<file path="src/rtl/rvs_xrf_rt_receiver_pkg.sv">
// Shared types and constants for the RVS side of the XRF retire channel.
package rvs_xrf_rt_receiver_pkg;

  localparam int unsigned NUM_RT_XRF = 4;
  localparam int unsigned XLEN       = 32;
  localparam int unsigned REGIDX_W   = 5;

  typedef struct packed {
    logic [XLEN-1:0]     rt_data;
    logic [REGIDX_W-1:0] rt_index;
  } RT_XRF_t;

endpackage

</file>
<file path="src/rtl/rvs_xrf_rt_receiver_if.sv">
// XRF retire channel from the vector backend: per-lane valid/data, per-lane ready back.
interface rvs_xrf_rt_receiver_if #(
  parameter int unsigned NUM_RT_XRF = rvs_xrf_rt_receiver_pkg::NUM_RT_XRF
);

  logic [NUM_RT_XRF-1:0]           rt_xrf_valid_rvv2rvs;
  rvs_xrf_rt_receiver_pkg::RT_XRF_t rt_xrf_rvv2rvs [NUM_RT_XRF];
  logic [NUM_RT_XRF-1:0]           rt_xrf_ready_rvs2rvv;

  modport master (
    output rt_xrf_valid_rvv2rvs,
    output rt_xrf_rvv2rvs,
    input  rt_xrf_ready_rvs2rvv
  );

  modport slave (
    input  rt_xrf_valid_rvv2rvs,
    input  rt_xrf_rvv2rvs,
    output rt_xrf_ready_rvs2rvv
  );

endinterface

</file>
<file path="src/rtl/rvs_xrf_rt_receiver_fifo.sv">
// In-order FIFO: up to N entries pushed per cycle (lanes 0..push_n-1), one popped per cycle.
module rvs_multi_push_fifo #(
  parameter int unsigned N     = 4,
  parameter int unsigned DEPTH = 8,
  localparam int unsigned PW   = $clog2(DEPTH),
  localparam int unsigned CW   = $clog2(DEPTH) + 1,
  localparam int unsigned NW   = $clog2(N + 1)
) (
  input  logic                             clk,
  input  logic                             rst_n,
  input  logic [NW-1:0]                    push_n_i,
  input  rvs_xrf_rt_receiver_pkg::RT_XRF_t push_data_i [N],
  input  logic                             pop_i,
  output rvs_xrf_rt_receiver_pkg::RT_XRF_t head_o,
  output logic [CW-1:0]                    count_o
);

  import rvs_xrf_rt_receiver_pkg::*;

  logic [PW-1:0] wr_ptr_q, rd_ptr_q;
  logic [CW-1:0] count_q;
  RT_XRF_t       mem_q [DEPTH];

  always_ff @(posedge clk) begin
    if (!rst_n) begin
      wr_ptr_q <= '0;
      rd_ptr_q <= '0;
      count_q  <= '0;
    end else begin
      wr_ptr_q <= wr_ptr_q + PW'(push_n_i);
      rd_ptr_q <= rd_ptr_q + PW'(pop_i);
      count_q  <= count_q + CW'(push_n_i) - CW'(pop_i);
    end
  end

  // Storage is intentionally not reset; pointers alone define validity.
  always_ff @(posedge clk) begin
    for (int unsigned i = 0; i < N; i++) begin
      if (NW'(i) < push_n_i) begin
        mem_q[wr_ptr_q + PW'(i)] <= push_data_i[i];
      end
    end
  end

  assign head_o  = mem_q[rd_ptr_q];
  assign count_o = count_q;

endmodule

</file>
<file path="src/rtl/rvs_xrf_rt_receiver.sv">
// Scalar-side XRF retire receiver: credit-style ready, in-order buffering, x0 drop, RF write handshake.
module rvs_xrf_rt_receiver #(
  parameter int unsigned NUM_RT_XRF = rvs_xrf_rt_receiver_pkg::NUM_RT_XRF,
  parameter int unsigned XLEN       = rvs_xrf_rt_receiver_pkg::XLEN,
  parameter int unsigned DEPTH      = 8,
  localparam int unsigned CW        = $clog2(DEPTH) + 1,
  localparam int unsigned NW        = $clog2(NUM_RT_XRF + 1)
) (
  input  logic                  clk,
  input  logic                  rst_n,
  rvs_xrf_rt_receiver_if.slave  rt_if,
  output logic                  xrf_wr_en,
  output logic [4:0]            xrf_wr_addr,
  output logic [XLEN-1:0]       xrf_wr_data,
  input  logic                  xrf_wr_ready,
  output logic [CW-1:0]         fifo_count,
  output logic                  busy
);

  import rvs_xrf_rt_receiver_pkg::*;

  logic                  rst_n_q;
  logic [NUM_RT_XRF-1:0] ready;
  logic [NUM_RT_XRF-1:0] valid;
  logic [NW-1:0]         push_n;
  logic                  pop;
  logic                  head_vld;
  logic                  head_is_x0;
  RT_XRF_t               head;
  logic [CW-1:0]         count;

  always_ff @(posedge clk) begin
    if (!rst_n) rst_n_q <= 1'b0;
    else        rst_n_q <= 1'b1;
  end

  assign valid = rt_if.rt_xrf_valid_rvv2rvs;

  // Ready depends only on registered occupancy, so a same-cycle pop earns no credit.
  always_comb begin
    ready = '0;
    for (int unsigned i = 0; i < NUM_RT_XRF; i++) begin
      ready[i] = rst_n_q && ((int'(DEPTH) - int'(count)) >= (int'(i) + 1));
    end
  end

  always_comb begin
    push_n = '0;
    for (int unsigned i = 0; i < NUM_RT_XRF; i++) begin
      if (valid[i] && ready[i]) push_n = push_n + NW'(1);
    end
  end

  assign rt_if.rt_xrf_ready_rvs2rvv = ready;

  rvs_multi_push_fifo #(
    .N     (NUM_RT_XRF),
    .DEPTH (DEPTH)
  ) u_fifo (
    .clk         (clk),
    .rst_n       (rst_n),
    .push_n_i    (push_n),
    .push_data_i (rt_if.rt_xrf_rvv2rvs),
    .pop_i       (pop),
    .head_o      (head),
    .count_o     (count)
  );

  assign head_vld   = rst_n && (count != '0);
  assign head_is_x0 = (head.rt_index == '0);
  assign pop        = head_vld && (head_is_x0 || xrf_wr_ready);

  assign xrf_wr_en   = head_vld && !head_is_x0;
  assign xrf_wr_addr = xrf_wr_en ? head.rt_index : '0;
  assign xrf_wr_data = xrf_wr_en ? head.rt_data  : '0;
  assign fifo_count  = count;
  assign busy        = (count != '0);

  a_valid_prefix: assert property (@(posedge clk) disable iff (!rst_n)
    ((valid & (valid + NUM_RT_XRF'(1))) == '0));

  a_count_bound: assert property (@(posedge clk) disable iff (!rst_n)
    (count <= CW'(DEPTH)));

  a_no_push_unready: assert property (@(posedge clk) disable iff (!rst_n)
    (ready == '0) |-> (push_n == '0));

  a_wr_stable: assert property (@(posedge clk) disable iff (!rst_n)
    (xrf_wr_en && !xrf_wr_ready) |=> ($stable(xrf_wr_addr) && $stable(xrf_wr_data)));

endmodule
</file>
<file path="src/flat_wrapper.sv">
// flat-port wrapper written by rule: the top's interface ports become plain ports
module rvs_xrf_rt_receiver_flat import rvs_xrf_rt_receiver_pkg::*;
#(
  parameter int unsigned NUM_RT_XRF = rvs_xrf_rt_receiver_pkg::NUM_RT_XRF,
  parameter int unsigned XLEN       = rvs_xrf_rt_receiver_pkg::XLEN,
  parameter int unsigned DEPTH      = 8,
  localparam int unsigned CW        = $clog2(DEPTH) + 1,
  localparam int unsigned NW        = $clog2(NUM_RT_XRF + 1)
)
  (clk, rst_n, xrf_wr_en, xrf_wr_addr, xrf_wr_data, xrf_wr_ready, fifo_count, busy, rt_if_rt_xrf_valid_rvv2rvs, rt_if_rt_xrf_rvv2rvs, rt_if_rt_xrf_ready_rvs2rvv);
  rvs_xrf_rt_receiver_if #(.NUM_RT_XRF(NUM_RT_XRF)) rt_if_i ();
  input  logic clk;
  input  logic rst_n;
  output logic xrf_wr_en;
  output logic [4:0] xrf_wr_addr;
  output logic [XLEN-1:0] xrf_wr_data;
  input  logic xrf_wr_ready;
  output logic [CW-1:0] fifo_count;
  output logic busy;
  input wire logic [$bits(rt_if_i.rt_xrf_valid_rvv2rvs)-1:0] rt_if_rt_xrf_valid_rvv2rvs;
  input wire logic [$bits(rt_if_i.rt_xrf_rvv2rvs)-1:0] rt_if_rt_xrf_rvv2rvs;
  output wire logic [$bits(rt_if_i.rt_xrf_ready_rvs2rvv)-1:0] rt_if_rt_xrf_ready_rvs2rvv;
  assign rt_if_i.rt_xrf_valid_rvv2rvs = rt_if_rt_xrf_valid_rvv2rvs;
  assign rt_if_i.rt_xrf_rvv2rvs = {>>{rt_if_rt_xrf_rvv2rvs}};
  assign rt_if_rt_xrf_ready_rvs2rvv = rt_if_i.rt_xrf_ready_rvs2rvv;
  rvs_xrf_rt_receiver #(.NUM_RT_XRF(NUM_RT_XRF), .XLEN(XLEN), .DEPTH(DEPTH)) u_core (.clk(clk), .rst_n(rst_n), .rt_if(rt_if_i), .xrf_wr_en(xrf_wr_en), .xrf_wr_addr(xrf_wr_addr), .xrf_wr_data(xrf_wr_data), .xrf_wr_ready(xrf_wr_ready), .fifo_count(fifo_count), .busy(busy));
endmodule
</file>
<file path="config.mk">
export PLATFORM = ihp-sg13g2
export DESIGN_NAME = rvs_xrf_rt_receiver_flat
export DESIGN_NICKNAME = d
export VERILOG_FILES = /design/src/rtl/rvs_xrf_rt_receiver_pkg.sv /design/src/rtl/rvs_xrf_rt_receiver_if.sv /design/src/rtl/rvs_xrf_rt_receiver_fifo.sv /design/src/rtl/rvs_xrf_rt_receiver.sv /design/src/flat_wrapper.sv
export SDC_FILE = /design/constraint.sdc
export NUM_CORES = 1
export LEC_CHECK = 0
export BUFFER_PORTS_ARGS = -buffer_cell sg13g2_buf_2
export CORE_ASPECT_RATIO = 1.25
export CORE_MARGIN = 25
export CORE_UTILIZATION = 28
export DETAILED_ROUTE_END_ITERATION = 12
export RECOVER_POWER = 50
export SYNTH_ARGS = -nofsm -noshare
export SYNTH_HDL_FRONTEND = slang
export SYNTH_SLANG_ARGS = --single-unit
</file>
<file path="constraint.sdc">
create_clock -name clk -period 1.7 [get_ports clk]
set_input_delay 0.17 -clock clk [delete_from_list [all_inputs] [get_ports clk]]
set_output_delay 0.17 -clock clk [all_outputs]
set_load 0.005 [all_outputs]
</file>
# [Word level (Yosys, flattened, before mapping)]
# Memory sizes are Yosys's and may differ from the RTL's. A register that Yosys moved wholly into a read port is not among the register bits.
# Index checks and enable logic that the tools add are counted.
[totals] input_bits=155 memories=1 out_inout_bits=47 word_cells=55 ff_bits=11 ram_bits=296
[op_classes] magnitude_cmp=8 addsub=11 mux=16 reduce_logical=15
[mem_list] memory="u_core.u_fifo.mem_q" words=8 word_bits=37 read_ports=1 rd_ports_with_merged_regs=1 wr=4 line_no="rvs_xrf_rt_receiver_fifo.sv:22" source="RT_XRF_t mem_q [DEPTH];"
[op_table] cell="$ge A32 B3 Y1 const B" n=2
[op_table] cell="$ge A32 B2 Y1 const B" n=1
[op_table] cell="$ge A32 B4 Y1 const B" n=1
[op_table] cell="$mux W32" n=1
[op_table] cell="$mux W3" n=4
[op_table] cell="$logic_and A1 B1 Y1" n=11
[op_table] cell="$mux W1" n=10
[op_table] cell="$add A3 B1 Y3 const B" n=3
[op_table] cell="$add A3 B2 Y3 const B" n=2
[op_table] cell="$lt A1 B3 Y1 const A" n=2
[op_table] cell="$lt A2 B3 Y1 const A" n=2
[op_table] cell="$logic_not A5 Y1" n=1
[op_table] cell="$mux W5" n=1
[op_table] cell="$sub A4 B4 Y5 const A" n=1
[op_table] cell="$add A4 B3 Y4" n=1
[op_table] cell="$reduce_bool A4 Y1" n=1
[op_table] cell="$sub A4 B1 Y4" n=1
[op_table] cell="$add A3 B1 Y3" n=1
[op_table] cell="$add A3 B3 Y3" n=1
[op_table] cell="$add A1 B1 Y2 const B" n=1
[op_table] cell="$logic_not A1 Y1" n=1
[op_table] cell="$logic_or A1 B1 Y1" n=1

# [Longest topological paths before layout]
# Gate-level depths: netlist (run 1).
[logic_depth] ltp_word=14 depth_mapped=16

# [By module]
# Synthesis (run 1) repeated with hierarchy kept, for this count alone.
[unflattened] hier_cells=2870 area_unflattened_um2=46165.2
[by_module_without_submodules] module="rvs_multi_push_fifo" cells_per_inst=2794 seq_area_each_um2=14990.6 area_each_um2=45256.2 instances=1
[by_module_without_submodules] module="rvs_xrf_rt_receiver" cells_per_inst=76 seq_area_each_um2=49.0 area_each_um2=909.0 instances=1

# [Worst setup path after synthesis (run 1)]
# OpenSTA, ideal clock, no wires.
[synth_timing] path_kind="reg2reg" startpoint="register u_core.u_fifo.count_q[1] (netlist: u_core.u_fifo.count_o[1])" endpoint="memory u_core.u_fifo.mem_q[6][12] in the netlist's numbering" setup_slack_ns=-0.110 path_stages_with_launch=15 required_ns=1.581 t_arrival_ns=1.691 setup_ns=0.119 path_cell_list="dfrbpq_1 > buf_16 > o21ai_1 > buf_2 > nand4_1 > buf_4 > and3_1 > buf_4 > nor4_1 > buf_2 > buf_2 > mux2_1 > nand2_1 > a221oi_1 > a21o_1"
[synth_lines] item="from (decl)" line_no="rvs_xrf_rt_receiver_fifo.sv:21" source="logic [CW-1:0] count_q;"
[synth_lines] item="from (signal assigned)" line_no="rvs_xrf_rt_receiver_fifo.sv:32" source="count_q <= count_q + CW'(push_n_i) - CW'(pop_i);"
[synth_lines] item="to (decl)" line_no="rvs_xrf_rt_receiver_fifo.sv:22"

==> results of run 1 <==
[cell families after synthesis]
| family | Yosys count | share of synthesized area |
|---|---|---|
| mux | 322 | 0.181 |
| buf+inv | 454 | 0.0872 |
| xor+xnor | 16 | 0.00573 |
| other cells | 1 | 0.000179 |
| simple gates | 675 | 0.131 |
| flops | 307 | 0.371 |
| compound gates | 898 | 0.224 |
[final cells by class]
cell class                 instances  area (um^2)  area share
clock buffer                      50         2270      0.0401
inverter                         106          577      0.0102
multi-input combinational       1911        22700       0.400
sequential                       307        15000       0.266
tie                              307         2230      0.0394
timing repair buffer             854        13800       0.244
[power groups by stage]
| stage | Sequential, uW | Combinational [uW] | Clock (uW) |
|---|---|---|---|
| after CTS | 15600 | 11700 | 6690 |
| after global placement | 15600 | 10300 | 0 |
| after detailed placement | 15700 | 10500 | 0 |
| after global routing | 15900 | 14000 | 6980 |
| after floorplan | 15100 | 6500 | 0 |
| final | 15700 | 13000 | 6670 |
[stage by stage]
stage | hold WS (ps) | cell area [um^2]
floorplan | 202 | 42800
global placement | 271 | 49100
detailed placement | 276 | 49100
CTS | 34.8 | 53500
global route | 22.8 | 56600
finish | 96.9 | 56600
[sequential cells by signal (all words and copies together) (netlist names)]
register	flops
u_core.rst_n_q	1
u_core.u_fifo.count_o	4
u_core.u_fifo.mem_q	296
u_core.u_fifo.rd_ptr_q	3
u_core.u_fifo.wr_ptr_q	3
[what timing repair did]
item / in CTS / in global routing
endpoints found under the hold margin: 1 / 0
endpoints found under the setup margin: 341 / 343
resized for setup: 211 / 274
hold buffers: 1 / 0
pin swaps: 82 / 172
setup buffers: 60 / 90
[synth_stat cells, drive strengths merged, types with 15 or more instances]
cell      n  area, um^2
mux2    248        4500
and3     17         216
a221oi   75        1090
nor2    243        1760
dfrbpq  307       15000
a22oi   199        2160
buf     348        2950
a21o     39         495
and2     15         136
nor2b    41         376
inv     106         577
nand2   282        2050
nand3    15         136
a21oi   178        1630
mux4     74        2820
nor3     30         272
o21ai   407        3690
[worst paths after layout]
check,depth (start not counted),startpoint,endpoint
setup / recovery,15,u_core.rst_n_q,u_core.u_fifo.mem_q[1][13]
setup reg to reg,15,u_core.rst_n_q,u_core.u_fifo.mem_q[1][13]
hold / removal,3,rt_if_rt_xrf_rvv2rvs[24],u_core.u_fifo.mem_q[7][24]
hold reg to reg,2,u_core.u_fifo.mem_q[3][22],u_core.u_fifo.mem_q[3][22]
[worst max-delay path, delay by kind of cell, from the launching register on]
family	cells	cell delay, ps
and+or+nand+nor	5	600
muxes	1	160
buffers and inverters	7	750
DFF	1	170
AOI/OAI and AO/OA	2	170
[metal layers]
| metal | track usage | vias up |
|---|---|---|
| Metal1 | - | 11300 |
| Metal2 | 0.220 | 10900 |
| Metal3 | 0.135 | 1308 |
| Metal4 | 0.00646 | 33 |
| Metal5 | 0 | - |
==> results_dict.tcl, run 1 <==
set metrics [dict create \
    p_sw_uw 9450 \
    hpwlAfterDp_mm 104 \
    io_buffer_count 201 \
    final_cells 3535 \
    min_period_ps 1980 \
    wl_metal3_mm 54.9 \
    grt_pass1_wl_mm 186 \
    cp.arrival_ps 2150 \
    yosys_warnings 1 \
    synth_area_um2 40500 \
    maxSlewHeadroom 0.876 \
    fill_cells 8750 \
    fp.coreArea_um2 144000 \
    layout-drive-gt1-share 0.241 \
    crit_slowest_cell "nor2b_1" \
    fmax_mhz 505 \
    fin_setup_tns_ps -68850 \
    comb_power_share 0.367 \
    drt.antenna.violating_nets 0 \
    first_pass_iters 5 \
    start_kind "flop" \
    powerDensity_nw_per_um2 624 \
    maxCapViolCount 0 \
    ff2ff_setup_slack_ps -280 \
    max_stage_delay_ps 210 \
    wl_mm 133 \
    grt_pass1_vias 22400 \
    cp.required_ps 1870 \
    cp_max_fo 8 \
    root_buffer "buf_16" \
    hold_viol 0 \
    dieArea_um2 185000 \
    yosysSeqAreaShare 0.371 \
    synth_cells 2673 \
    nWellTaps 0 \
    fin_worst_skew_ps 7.58 \
    cts_tree "done" \
    grt.total_usage 0.0882 \
    ioPinCount 202 \
    antenna_found_initial 1 \
    p_int_uw 25900 \
    switching_share 0.267 \
    finalPower_uw 35300 \
    wl_metal4_mm 10.8 \
    cts_sinks 307 \
    path_cells "nor2b_1 -> buf_1 -> nand3_1 -> buf_4 -> nand3_1 -> nand3_1 -> buf_4 -> buf_1 -> nor2_2 -> buf_8 -> buf_16 -> buf_1 -> mux2_1 -> o21ai_1 -> o21ai_1" \
    drv_fanout 0 \
    drc_errors 0 \
    pwr-share-clk 0.189 \
    worstSetupEndpointType "flop" \
    dp_cells 3349 \
    insertion_delay_ps 290 \
    final_cell_mix "407 x o21ai_1, 307 x tiehi, 303 x dfrbpq_1, 298 x buf_2, 248 x mux2_1" \
    grt_max_degree 9 \
    die_width_um 390 \
    setup-violations-final 336 \
    p_seq_frac 0.444 \
    drt-initial-drc-count 1936 \
    rsz0062_at_grt "yes" \
    initial_core_util 0.282 \
    vias 23600 \
    dp_slack_ps -271 \
    fp.dieH_um 475 \
    hp-class "in -> reg" \
    drt-metal2-wl_mm 66.7 \
    num_antenna_cells 0 \
    leakagePower_uw 5.96 \
    critPathKind "reg -> reg" \
    wl_per_cell_um 37.5 \
    synth_area_per_cell_um2 15.2 \
    place_congestion 0.509 \
    vias_per_cell 6.67 \
    ys_ff_latch 307 \
    maxSlewViolCount 0 \
    globalRouteOverflowTotal 0 \
    synthDistinctLibCells 35 \
    cts_inserted_buffers 48 \
    htreeDepth 3 \
    rows 112 \
    vdd_drop_max_mv 11.8 \
    top_layer_used "Metal5" \
    final_net_count 3690 \
    clkTransAtPathRegs_ps 30 \
    cts_max_path_buffers 3 \
    fin_util 0.394 \
    fin_crit_sh 1.17 \
    violations "setup timing" \
    post-route-worst-setup-slack_ps -281 \
    final_common_cell "o21ai_1" \
    tightestPinTransition_ps 310 \
    syn_to_final_growth_pct 39.8 \
    synthFlopType "dfrbpq_1" \
    status "finished, violations left" \
]
(Power assumes the default switching activity.)
==> run 2: changes to the inputs <==
ABC_AREA = 1   (was not set)
==> results_dict.tcl, run 2 <==
set metrics [dict create \
    drc_errors 0 \
    place_area_um2 53600 \
    final_common_cell "o21ai_1" \
    maxSlewViolCount 0 \
    synth_common_cells "683 x nand2_1, 660 x o21ai_1, 644 x a21oi_1" \
    grt_pass1_wl_mm 235 \
    grt_pass1_vias 28300 \
    leakagePower_uw 6.27 \
    synthTopCellsByArea "dfrbpq_1 34%, o21ai_1 13%, a21oi_1 13%, nand2_1 11%, inv_1 4.9%" \
    place_congestion 0.617 \
    fin_crit_sh 1.31 \
    fin_worst_skew_ps 6.70 \
    rsz0062_at_grt "yes" \
    r2r_cells 16 \
    synth_area_per_cell_um2 11.7 \
    synthDistinctLibCells 32 \
    metal3_usage 0.178 \
    grt.total_usage 0.105 \
    largest_register_ff_count 296 \
    dp_slack_ps -447 \
    layout-drive-gt1-share 0.310 \
    vias_per_cell 6.58 \
    rows 117 \
    nWellTaps 0 \
    worstSetupEndpointType "flop" \
    final_cell_mix "660 x o21ai_1, 521 x nand2_1, 384 x inv_1, 361 x a21oi_1, 308 x buf_2" \
    holdWs_ps 122 \
    yosysSeqAreaShare 0.337 \
    synthFlopType "dfrbpq_1" \
    fp.coreArea_um2 158000 \
    cts_max_path_buffers 3 \
    initial_core_util 0.283 \
    synth_area_um2 44600 \
    cp.required_ps 1870 \
    hpwlAfterDp_mm 131 \
    stdcell_area_um2 68200 \
    final_net_count 4982 \
    vdd_drop_max_mv 17.0 \
    status "finished, violations left" \
    vias 31800 \
    ioPinCount 202 \
    min_path_cells 3 \
    grt_max_degree 9 \
    wl_per_cell_um 36.9 \
    globalRouteOverflowTotal 0 \
    clkTransAtPathRegs_ps 30 \
    drt.antenna.violating_nets 0 \
    maxSlewHeadroom 0.783 \
    die_width_um 407 \
    root_buffer "buf_16" \
    synth_top_area_cell "dfrbpq_1" \
    fmax_mhz 450 \
    ys_ff_latch 307 \
    critPathKind "reg -> reg" \
    top_register "u_core.u_fifo.mem_q" \
    io_buffer_count 201 \
    fp.dieH_um 496 \
    start_kind "flop" \
    dieArea_um2 202000 \
    maxCapViolCount 0 \
    wl_mm 178 \
    setup-violations-final 336 \
    post-route-worst-setup-slack_ps -522 \
    synth_cells 3812 \
    synth_most_common_cell "nand2_1" \
    cts_sinks 307 \
    synth_top_area_share 0.337 \
    cp.arrival_ps 2390 \
    yosys_warnings 1 \
    tightestPinTransition_ps 543 \
    cts_inserted_buffers 48 \
    min_period_ps 2220 \
    powerDensity_nw_per_um2 544 \
    violations "setup timing" \
    drt-initial-drc-count 3198 \
    antenna_found_initial 4 \
    cts_tree "done" \
    insertion_delay_ps 290 \
    grt_util_metal2 0.238 \
    gr-max-usage-layer "Metal2" \
    finalPower_uw 37100 \
    hold_viol 0 \
    first_pass_iters 5 \
    use_metal4 0.00899 \
    syn_to_final_growth_pct 53.0 \
    cp_max_fo 8 \
    htreeDepth 3 \
    drv_fanout 0 \
    hp-class "in -> reg" \
]
==> run 2: cell count changes after synthesis, sizes merged, moves of 19 or more <==
cell and delta:
inv +311, a21o -19, nand2 +412, o21ai +253, nor2b -31, mux2 -248, a221oi -75, mux4 -74
nand3 +136, a21oi +467, buf +79
==> run 2: per-layer routing <==
| metal | vias up | routed length (um) |
|---|---|---|
| Metal2 | 14700 | 77000 |
| Metal1 | 14600 | - |
| Metal3 | 2308 | 80300 |
| Metal5 | - | 920 |
| Metal4 | 88 | 20200 |
==> run 2: where the power goes <==
part           internal, uW  switching (uW)  total, uW
clock network          4280            2470       6760
registers             14200             906      15100
logic                  7550            7760      15300
total                 26000           11100      37100
==> run 2: worst paths after layout <==
check                                                 from                          to  slack, ps
worst max-delay path                        u_core.rst_n_q  u_core.u_fifo.mem_q[6][12]       -520
worst min-delay path              rt_if_rt_xrf_rvv2rvs[13]  u_core.u_fifo.mem_q[1][13]        120
worst max register to register              u_core.rst_n_q  u_core.u_fifo.mem_q[6][12]       -520
worst min register to register  u_core.u_fifo.mem_q[5][10]  u_core.u_fifo.mem_q[5][10]        290
==> run 2: cell families after synthesis <==
group	Yosys count	share of synthesized area
AND/OR/NAND/NOR	1144	0.198
other	1	0.000163
flip-flops	307	0.337
AO/OA/AOI/OAI	1509	0.316
buffers and inverters	844	0.146
XOR/XNOR	7	0.00228
==> run 2: worst max-delay path: stages, from the launching register on <==
cell      delay, ps
dfrbpq_1        180
inv_2            30
nor2_2           80
buf_1           110
nand3_1         130
buf_1           100
a22oi_1         160
buf_2           150
nand2b_2        150
buf_2           110
nand2_2          80
buf_8           120
buf_1           110
o21ai_1         180
a21oi_1         130
o21ai_1         200
o21ai_1          70
==> run 2: what timing repair did <==
action | 4_1_cts | 5_1_grt
hold endpoints to repair | 1 | 0
gates resized for setup | 534 | 811
pin swaps | 106 | 309
hold buffers | 1 | 0
setup buffers | 115 | 113
setup endpoints to repair | 338 | 340
==> run 2: layout make-up <==
type | instances | area [um^2]
Fill cell | 9388 | 89300
Multi-Input combinational cell | 2660 | 25500
Timing Repair Buffer | 1086 | 20700
Sequential cell | 307 | 15000
Inverter | 417 | 2470
Clock buffer | 50 | 2270
Tie cell | 307 | 2230
Antenna cell | 4 | 21.8
==> run 2: per-stage QoR <==
| stage | util | TNS [ps] | instances |
|---|---|---|---|
| after detailed placement | 0.340 | -86820 | 4588 |
| after floorplan | - | 0 | 4118 |
| after global routing | 0.433 | -166960 | 4831 |
| after CTS | 0.389 | -67150 | 4746 |
| after global placement | 0.340 | -83750 | 4587 |
| final | 0.433 | -130090 | 4831 |
==> run 3: changes to the inputs <==
BUFFER_PORTS_ARGS = not set   (was -buffer_cell sg13g2_buf_2)
CTS_BUF_LIST = sg13g2_buf_4   (was not set)
DONT_BUFFER_PORTS = 1   (was not set)
==> results_dict.tcl, run 3 (same netlist as run 2, synthesis figures left out) <==
set metrics [dict create \
    globalRouteOverflowTotal 0 \
    final_common_cell "o21ai_1" \
    stdcell_area_um2 65900 \
    vias_per_cell 6.52 \
    status "finished, violations left" \
    fp.dieH_um 496 \
    initial_core_util 0.283 \
    syn_to_final_growth_pct 47.8 \
    rows 117 \
    maxSlewViolCount 0 \
    wl_per_cell_um 36.0 \
    largest_register_ff_count 296 \
    min_period_ps 2250 \
    fp.coreArea_um2 158000 \
    worstSetupEndpointType "output pin" \
    cp.required_ps 1530 \
    cp.arrival_ps 2080 \
    nWellTaps 0 \
    fin_crit_sh 1.32 \
    cp_max_fo 7 \
    violations "fanout limit, setup timing" \
    maxSlewHeadroom 0.802 \
    grt_pass1_vias 28800 \
    vdd_drop_max_mv 13.7 \
    leakagePower_uw 6.33 \
    layout-drive-gt1-share 0.252 \
    drv_fanout 1 \
    multi_input_area_um2 25200 \
    cts_sinks 307 \
    start_kind "flop" \
    grt.total_usage 0.108 \
    fin_worst_skew_ps 36.0 \
    powerDensity_nw_per_um2 528 \
    drt.antenna.violating_nets 0 \
    post-route-worst-setup-slack_ps -548 \
    antenna_found_initial 10 \
    final_net_count 4994 \
    grt_pass1_wl_mm 242 \
    top_register "u_core.u_fifo.mem_q" \
    final_cell_mix "660 x o21ai_1, 597 x nand2_1, 401 x inv_1, 343 x a21oi_1" \
    wl_mm 175 \
    clkTransAtPathRegs_ps 50 \
    place_area_um2 52500 \
    ioPinCount 202 \
    place_congestion 0.590 \
    cts_inserted_buffers 78 \
    htreeDepth 4 \
    regArea_um2 15000 \
    insertion_delay_ps 540 \
    cts_tree "done" \
    root_buffer "buf_4" \
    hold_viol 0 \
    tightestPinTransition_ps 497 \
    maxCapViolCount 0 \
    drc_errors 0 \
    dieArea_um2 202000 \
    rsz0062_at_grt "yes" \
    hpwlAfterDp_mm 132 \
    vias 31800 \
    fin_util 0.418 \
    finalPower_uw 34800 \
    io_buffer_count 0 \
    critPathKind "reg -> out" \
    setup-violations-final 340 \
    dp_slack_ps -361 \
    cts_max_path_buffers 3 \
    hp-class "in -> reg" \
    first_pass_iters 5 \
    die_width_um 407 \
    fill_cells 9562 \
    drt-initial-drc-count 2986 \
    fmax_mhz 445 \
    grt_max_degree 17 \
]
run 3: cell count changes in the layout (fill, tap and decap cells not counted), moves of 5 or more:
cell,delta
a21oi_1,-18
a21oi_2,+18
buf_1,+57
buf_16,-100
buf_2,-155
buf_4,+78
buf_8,-5
dlygate4sd3_1,+138
inv_1,+17
inv_2,+8
nand2_1,+76
nand2_2,-76
nor2_1,+37
nor2_2,-37
run 3: path summary, 6_finish.rpt:
check | start | to | slack, ps | depth (start not counted)
hold reg to reg | u_core.u_fifo.mem_q[4][26] | u_core.u_fifo.mem_q[4][26] | 300 | 2
hold / removal | rt_if_rt_xrf_rvv2rvs[141] | u_core.u_fifo.mem_q[7][30] | 60 | 4
setup / recovery | u_core.u_fifo.rd_ptr_q[2] | xrf_wr_data[31] | -550 | 16
setup reg to reg | u_core.u_fifo.count_o[1] | u_core.u_fifo.mem_q[2][5] | -490 | 20
run 3: where the power goes:
| part | total (uW) | switching (uW) | internal (uW) |
|---|---|---|---|
| registers | 15000 | 937 | 14100 |
| logic | 15800 | 7740 | 8010 |
| clock network | 4020 | 2190 | 1820 |
| total | 34800 | 10900 | 23900 |
run 3: repair_timing:
item	CTS	global route
hold buffers	139	0
endpoints found under the setup margin	342	343
pin swaps	231	88
cloned	0	0
endpoints found under the hold margin	307	0
gates resized for setup	849	245
setup buffers	126	70
run 3: through the flow:
step / hold slack, ps / TNS [ps] / cells
after floorplan: 202 / 0 / 4118
after global placement: 206 / -66540 / 4460
after detailed placement: 206 / -73740 / 4461
after CTS: 0.343 / -67490 / 4822
after global routing: -4.04 / -169810 / 4870
final: 56.4 / -135440 / 4870
run 3: cell type report:
class | count | area share
tie cells | 307 | 0.0338
repair buffers | 1068 | 0.296
clock buffers | 81 | 0.0178
multi-input cells | 2660 | 0.383
flip-flops and latches | 307 | 0.228
diodes | 2 | 0.000165
inverters | 417 | 0.0388
clock inverters | 28 | 0.00270
run 3: layer usage:
metal / GRT usage / up-vias / routed length [um]
Metal5: 0.000891 / - / 939
Metal4: 0.0128 / 84 / 18800
Metal2: 0.252 / 14800 / 76800
Metal3: 0.176 / 2182 / 78800
Metal1: - / 14700 / -
run 3: worst max-delay path: stages, from the launching register on:
cell      delay [ps]
dfrbpq_2         230
buf_8            100
buf_2            120
a21oi_1          110
o21ai_1           70
nand2_1           60
nand2_1          110
nand2_2           50
nor2_2            40
nand2_2           40
inv_2             30
nor2_2            70
inv_2             60
buf_16            90
a21oi_1          130
buf_2            150
buf_4            100
